### config.mk
export PLATFORM = asap7
export DESIGN_NAME = rv_skid_buffer
export DESIGN_NICKNAME = d
export VERILOG_FILES = /design/src/rtl/rvhs_pkg.sv /design/src/rtl/rv_skid_buffer.sv
export SDC_FILE = /design/constraint.sdc
export NUM_CORES = 1
export LEC_CHECK = 0
export BUFFER_PORTS_ARGS = -buffer_cell BUFx2_ASAP7_75t_R
export CAP_MARGIN = 0
export CORE_MARGIN = 3
export CORE_UTILIZATION = 55
export CORNER = TC
export CTS_CLUSTER_SIZE = 20
export DETAILED_ROUTE_END_ITERATION = 16
export PLACE_DENSITY_LB_ADDON = 0.12
export RECOVER_POWER = 25
export SLEW_MARGIN = 20
export SYNTH_ARGS = -nofsm -noshare
export SYNTH_HDL_FRONTEND = slang
export SYNTH_SLANG_ARGS = --single-unit
### constraint.sdc
# times in ps, capacitances in fF
create_clock -name aclk -period 263 [get_ports aclk]
set_input_delay 13.15 -clock aclk [delete_from_list [all_inputs] [get_ports aclk]]
set_output_delay 13.15 -clock aclk [all_outputs]
set_load 10 [all_outputs]
### src/rtl/rvhs_pkg.sv
// Shared definitions for the ready/valid handshake stages (master, skid buffer, slave).
`timescale 1ns/1ps
package rvhs_pkg;

  // Default payload width used by every stage on the handshake chain.
  localparam int DATA_W_DEF = 8;

  // Occupancy states of the skid buffer; encoding 2'd3 is unused and illegal.
  typedef enum logic [1:0] {
    EMPTY = 2'd0,
    BUSY  = 2'd1,
    FULL  = 2'd2
  } state_t;

endpackage

### src/rtl/rv_skid_buffer.sv
// Two-entry ready/valid register slice. s_ready, m_valid and m_data all come
// straight from flops, so no combinational path crosses the slice. The main
// register always holds the oldest beat; the skid register catches the one
// beat that arrives in the cycle the downstream side stalls.
`timescale 1ns/1ps
module rv_skid_buffer
  import rvhs_pkg::*;
#(
  parameter int DATA_W = DATA_W_DEF,
  parameter int CNT_W  = 16
) (
  input  logic              aclk,
  input  logic              rst,
  input  logic              s_valid,
  input  logic [DATA_W-1:0] s_data,
  output logic              s_ready,
  output logic              m_valid,
  output logic [DATA_W-1:0] m_data,
  input  logic              m_ready,
  output logic [CNT_W-1:0]  beat_cnt
);

  state_t              state_reg, state_next;
  logic                s_ready_reg, s_ready_next;
  logic                m_valid_reg, m_valid_next;
  logic [DATA_W-1:0]   main_reg, main_next;
  logic [DATA_W-1:0]   skid_reg, skid_next;
  logic [CNT_W-1:0]    beat_cnt_reg;

  logic                accept;
  logic                deliver;

  // Handshakes are qualified by the registered ready/valid, never by inputs alone.
  assign accept  = s_valid && s_ready_reg;
  assign deliver = m_valid_reg && m_ready;

  // State, flag and datapath registers; reset empties the buffer and drops held beats.
  always_ff @(posedge aclk) begin
    if (rst) begin
      state_reg   <= EMPTY;
      s_ready_reg <= 1'b0;
      m_valid_reg <= 1'b0;
      main_reg    <= '0;
      skid_reg    <= '0;
    end else begin
      state_reg   <= state_next;
      s_ready_reg <= s_ready_next;
      m_valid_reg <= m_valid_next;
      main_reg    <= main_next;
      skid_reg    <= skid_next;
    end
  end

  // Next-state and next-register values for each occupancy state.
  always_comb begin
    state_next   = state_reg;
    s_ready_next = s_ready_reg;
    m_valid_next = m_valid_reg;
    main_next    = main_reg;
    skid_next    = skid_reg;

    case (state_reg)
      EMPTY: begin
        // s_ready is low only on the first cycle out of reset; raise it here.
        s_ready_next = 1'b1;
        if (accept) begin
          main_next    = s_data;
          m_valid_next = 1'b1;
          state_next   = BUSY;
        end
      end

      BUSY: begin
        if (accept && !deliver) begin
          // Downstream stalled: park the new beat behind the main one.
          skid_next    = s_data;
          s_ready_next = 1'b0;
          state_next   = FULL;
        end else if (deliver && !accept) begin
          m_valid_next = 1'b0;
          state_next   = EMPTY;
        end else if (accept && deliver) begin
          // Pass-through at full rate: replace the beat just delivered.
          main_next = s_data;
        end
      end

      FULL: begin
        if (deliver) begin
          // Skid beat is next in line; promote it and reopen the input.
          main_next    = skid_reg;
          s_ready_next = 1'b1;
          state_next   = BUSY;
        end
      end

      default: begin
        // Unused encoding: fall back to an empty buffer with reset outputs.
        state_next   = EMPTY;
        s_ready_next = 1'b0;
        m_valid_next = 1'b0;
        main_next    = '0;
        skid_next    = '0;
      end
    endcase
  end

  // Delivered-beat counter; wraps modulo 2^CNT_W.
  always_ff @(posedge aclk) begin
    if (rst) begin
      beat_cnt_reg <= '0;
    end else if (deliver) begin
      beat_cnt_reg <= beat_cnt_reg + CNT_W'(1);
    end
  end

  assign s_ready  = s_ready_reg;
  assign m_valid  = m_valid_reg;
  assign m_data   = main_reg;
  assign beat_cnt = beat_cnt_reg;

endmodule
# Word level (Yosys, flattened, before mapping)
# Cells that the tools add are included.
# Widths: inputs -> output; s select.
# op_classes
addsub	1
n_eq_ne	10
mux	20
n_bitwise	2
n_reduce_logical	14
# op_table
cell	n
$mux 8	6
$pmux 8 s3	1
$add 16x1->16 const B	1
$pmux 8 s2	1
$ne 2x2->1 const B	7
$mux 2	4
$pmux 1 s3	2
$pmux 2 s3	1
$logic_and 1x1->1	5
$mux 1	5
$reduce_and 5->1	1
$reduce_and 2->1	2
$reduce_and 4->1	1
$ne 3x3->1 const B	1
$reduce_and 3->1	1
$eq 2x1->1 const B	1
$eq 2x2->1 const B	1
$logic_not 1->1	2
$logic_not 2->1	1
$not 1->1	2
$reduce_or 2->1	1
# totals
reg_bits	36
input_bits	12
output_inout_bits	26
elab_cells	53

# Logic depth before layout (Yosys ltp)
# logic_depth
word_depth	6
depth_mapped	6
mapped_depth_nobuf	4

# Worst setup path before layout
# Ideal clock, no wire load.
# synth_timing
path_kind	reg-to-reg
startpoint	reg beat_cnt_reg[1], in the netlist beat_cnt[1]
endpoint	reg beat_cnt_reg[12], in the netlist beat_cnt[12]
arrival_ps	253.6
path_slack_ps	-10.1
path_stages_with_launch	6
n_path_buf	1
synth_period_minus_slack_ps	273.1
path_cell_list	DFFHQNx1 -> INVx1 -> AND5x1 -> BUFx4f -> AND5x1 -> AO21x1
# synth_between
elab_chain_cells	1
# synth_lines
element	line	source
start, declared	rv_skid_buffer.sv:28	logic [CNT_W-1:0] beat_cnt_reg;
start signal, assigned	rv_skid_buffer.sv:113	beat_cnt_reg <= beat_cnt_reg + CNT_W'(1);
$add 16x1->16	rv_skid_buffer.sv:113	
# No other way between the ends.
# A chain may end at the register's enable or synchronous reset.

# Worst setup path after layout
# layout_timing
startpoint	reg beat_cnt_reg[3], in the netlist beat_cnt[3]
endpoint	out beat_cnt[3]
# layout_rtl
element	line	source
end, declared	rv_skid_buffer.sv:20	output logic [CNT_W-1:0] beat_cnt
# No word-level cell between the ends.

==> out/summary.log <==
[yosys] cell taking the most area after synthesis DFFHQNx1_ASAP7_75t_R
[grt] largest net degree at the start of global routing 16
[critical_path] Worst Path Class, Setup reg2out
[critical_path] delay of the slowest cell on the worst path 60 ps
[final_layout] number of inserted filler cells in the final layout 257
[sta] actual slew at the worst max-slew pin 102.6 ps
[routing] count of routing violations after the opening detailed-route iteration 71
[min_path] class of the worst hold path in2reg
[yosys] mapped cell area 28.04 um2
[critical_path] Critical Path Fanout Max 9
[min_path] Worst Hold Path Cells 4
[yosys] dominant cell by count in the synthesized netlist INVx1_ASAP7_75t_R
[critical_path] startpoint kind of the worst setup timing path flop
[placed_design] detailed-placement wirelength estimate 461.9 um
[yosys] Syn Nets 233
[power_and_ir_drop] peak ir drop on the vdd network 2.226 mV
[grt] Tot GR Track Use 4.295%
[grt] vias in the first global route 2141
[placed_design] buffers added on ports 37
[run] maxcap violations 0
[final_layout] non-filler instance count after layout 339
[clock_network] number of resized instances in the post-cts repair step 0
[yosys] FFs w/ async S/R, synth 0%
[placed_design] cell count after placement 312
[grt] global-route congestion overflow total 0
[clock_network] number of sinks handled by clock tree synthesis 36
[critical_path] CP bufs+invs 3
[critical_path] Worst R2R Setup Slack 18 ps
[sta] Relative slew margins 67.94%
[min_path] Min-Delay Endpoint m_data[5]
[final_layout] diode insertion count for antenna repair 0
[die] row cnt 25
[critical_path] r2r endpoint skid_reg[5]
[sta] clock period minus final worst setup slack 245.4 ps
[final_layout] nets 300
[grt] first-pass GRT wire length 996 um
[critical_path] arrival time at the worst endpoint 232 ps
[routing] drt via density 6.611
[final_layout] share of layout cells above drive strength 1 41.52%
[final_layout] signed area change from the synthesized netlist to the final layout 23.45%
[clock_network] maximum buffer depth of the clock tree 2
[yosys] Synth Area per Inst 0.1269 um2
[clock_network] Clock Pin Slew Worst Setup and Hold Paths 33 ps
[yosys] Cell variety after synth 32
[routing] detailed-router iteration count before antenna repair 4
[critical_path] critical path data required time 250 ps
[sta] Final setup violation count 0
[power_and_ir_drop] leakage dissipation 30.65 nW
[routing] Remaining DRCs 0
[clock_network] clock tree from TritonCTS done
[die] top-level port count 38
[placed_design] final RePlAce weighted congestion 0.5365
[routing] post-route antenna net violation count 0
[yosys] instance count of the mapped netlist 221
[yosys] portion of the post-synthesis area used by sequential elements 37.44%
[yosys] flip-flop and latch count after synthesis 36
[final_layout] number of flip-flops in the largest register 16
[clock_network] hold-fix buffers at CTS 19
[placed_design] Placement Setup Slack 27.34 ps
[critical_path] critical path capture point type output pin
[sta] clock skew after layout 4.627 ps
[min_path] Hold Crit Start s_data[5]
[sta] least setup slack across all paths after layout 17.57 ps
[power_and_ir_drop] Cell Pwr Density 10110 nW/um2
[die] core area 47.75 um2
[routing] routed wire length 612 um
[yosys] ys flop type DFFHQNx1_ASAP7_75t_R
[routing] routed len/inst 1.805 um
[critical_path] path length in cells of the critical path 3
[die] area enclosed by the die boundary 172.6 um2
[critical_path] path depth of the worst reg2reg path 5
[sta] period utilisation layout 93.32%
[critical_path] Reg2Reg Launch Point m_valid
[die] Initial Util 58.72%
[clock_network] insertion delay of the later-clocked pin in the worst-skew pair 52 ps
[yosys] warnings from Yosys 1
[sta] Final Hold Violating Endpoints 0
[critical_path] critical path's slowest cell DFFHQNx1_ASAP7_75t_R
[die] Die Width 13.14 um
[run_status] result of the run finished clean
[sta] upper clock frequency limit 4.074 GHz
[clock_network] buffer count from post-CTS setup fixing 0
[critical_path] Critical Path, Cell by Cell BUFx3, INVx1, BUFx2
[placed_design] Placed Area 32.60 um2
[clock_network] number of buffers added by the clock tree synthesis step 5
[routing] overall via count from detail_route 2241
[final_layout] final cell area excluding filler cells 34.61 um2
[sta] RSZ-0062 raised after global routing no
[die] y dimension of the die 13.14 um
[clock_network] total number of H-tree levels 2
[sta] summed negative setup slack over all endpoints 0 ps
[sta] pins over their slew limit 0
[clock_network] clock tree root buffer cell BUFx2_ASAP7_75t_R
[yosys] most area-consuming cells after synthesis DFFHQNx1_ASAP7_75t_R 37%, OA21x2_ASAP7_75t_R 6.6%, INVx1_ASAP7_75t_R 6.1%
[yosys] synth cell count leaders 39 x INVx1_ASAP7_75t_R, 36 x DFFHQNx1_ASAP7_75t_R, 18 x OA21x2_ASAP7_75t_R
[critical_path] Largest delay share family, worst path buffers and inverters
[yosys] top-area cell type share of the netlist area 37.44%
cells by family (layout without fill, tap and decap cells):
kind of cell / count (synthesis) / in the layout / share of synthesized area [%]
DFF: 36 / 36 / 37.44
xor gates and xnor gates: 3 / 3 / 1.716
AOI/OAI and AO/OA: 62 / 62 / 27.67
buffers and inverters: 52 / 120 / 10.09
and+or+nand+nor: 68 / 68 / 23.09
where the power goes:
part,internal [W],leakage (nW),switching (W)
Clock,0.0000347,0.691,0.0000537
Sequential,0.000172,7.95,0.00000540
Combinational,0.0000333,22.0,0.0000513
metal layers:
metal  routed length [um]  GRT usage [%]  vias up
M7                      0              0        -
M6                      0              0        0
M5                     24          1.371        0
M4                     65          2.428       29
M3                    298          8.503      106
M2                    224          8.514     1193
M1                      -              -      913
stage by stage:
stage               utilization [%]  hold WS (ps)  total power, W
global route                  72.49        0.1153       0.0003611
finish                        72.49         1.457       0.0003500
CTS                           72.58        0.2300       0.0003524
global placement              68.27         38.90       0.0002645
floorplan                         -         20.12       0.0002477
detailed placement            68.27         39.02       0.0002646
worst max-delay path by stage:
stage,start,endpoint,slack (ps)
after floorplan,m_valid,beat_cnt[12],8
after global placement,m_valid,skid_reg[3],30
after detailed placement,m_valid,skid_reg[3],27
after CTS,beat_cnt[3],beat_cnt[3],17
after global routing,beat_cnt[3],beat_cnt[3],8
final,beat_cnt[3],beat_cnt[3],18
final cells by class:
type                       count  area [um2]  share of cell area (%)
clock buffer                   7      0.5978                   1.727
multi-input combinational    133       14.71                   42.50
timing repair buffer          71       5.365                   15.50
clock inverter                 1     0.07290                  0.2106
inverter                      41       1.910                   5.518
tap                           50       1.458                   4.212
sequential                    36       10.50                   30.33
placed cells by master, fill, tap and decap left out, types with 2 or more instances in the layout:
| cell type | synthesis | final |
|---|---|---|
| OR4x1_ASAP7_75t_R | 5 | 5 |
| AOI21x1_ASAP7_75t_R | 2 | 2 |
| BUFx2_ASAP7_75t_R | 5 | 63 |
| INVx3_ASAP7_75t_R | 0 | 2 |
| DFFHQNx1_ASAP7_75t_R | 36 | 36 |
| AND5x1_ASAP7_75t_R | 3 | 3 |
| XNOR2x2_ASAP7_75t_R | 2 | 2 |
| NOR2x1_ASAP7_75t_R | 6 | 6 |
| OA211x2_ASAP7_75t_R | 3 | 3 |
| INVx1_ASAP7_75t_R | 39 | 36 |
| AO31x2_ASAP7_75t_R | 4 | 4 |
| AO21x1_ASAP7_75t_R | 10 | 10 |
| OR3x1_ASAP7_75t_R | 12 | 12 |
| OA21x2_ASAP7_75t_R | 18 | 18 |
| AND2x2_ASAP7_75t_R | 5 | 5 |
| BUFx3_ASAP7_75t_R | 4 | 13 |
| AND3x1_ASAP7_75t_R | 14 | 14 |
| NOR3x1_ASAP7_75t_R | 2 | 2 |
| INVx2_ASAP7_75t_R | 1 | 3 |
| AND4x1_ASAP7_75t_R | 3 | 3 |
| OAI21x1_ASAP7_75t_R | 6 | 6 |
| AO32x1_ASAP7_75t_R | 8 | 8 |
| OR5x1_ASAP7_75t_R | 6 | 6 |
| NAND2x1_ASAP7_75t_R | 9 | 9 |
| OR2x2_ASAP7_75t_R | 3 | 3 |
| AOI211x1_ASAP7_75t_R | 8 | 8 |
| BUFx4f_ASAP7_75t_R | 1 | 2 |
worst min-delay path: cells and delay by family:
family                 cells  cell delay, ps
AOI/OAI and AO/OA          2              25
buffers and inverters      2              34
Power figures use the tool's default switching activity.
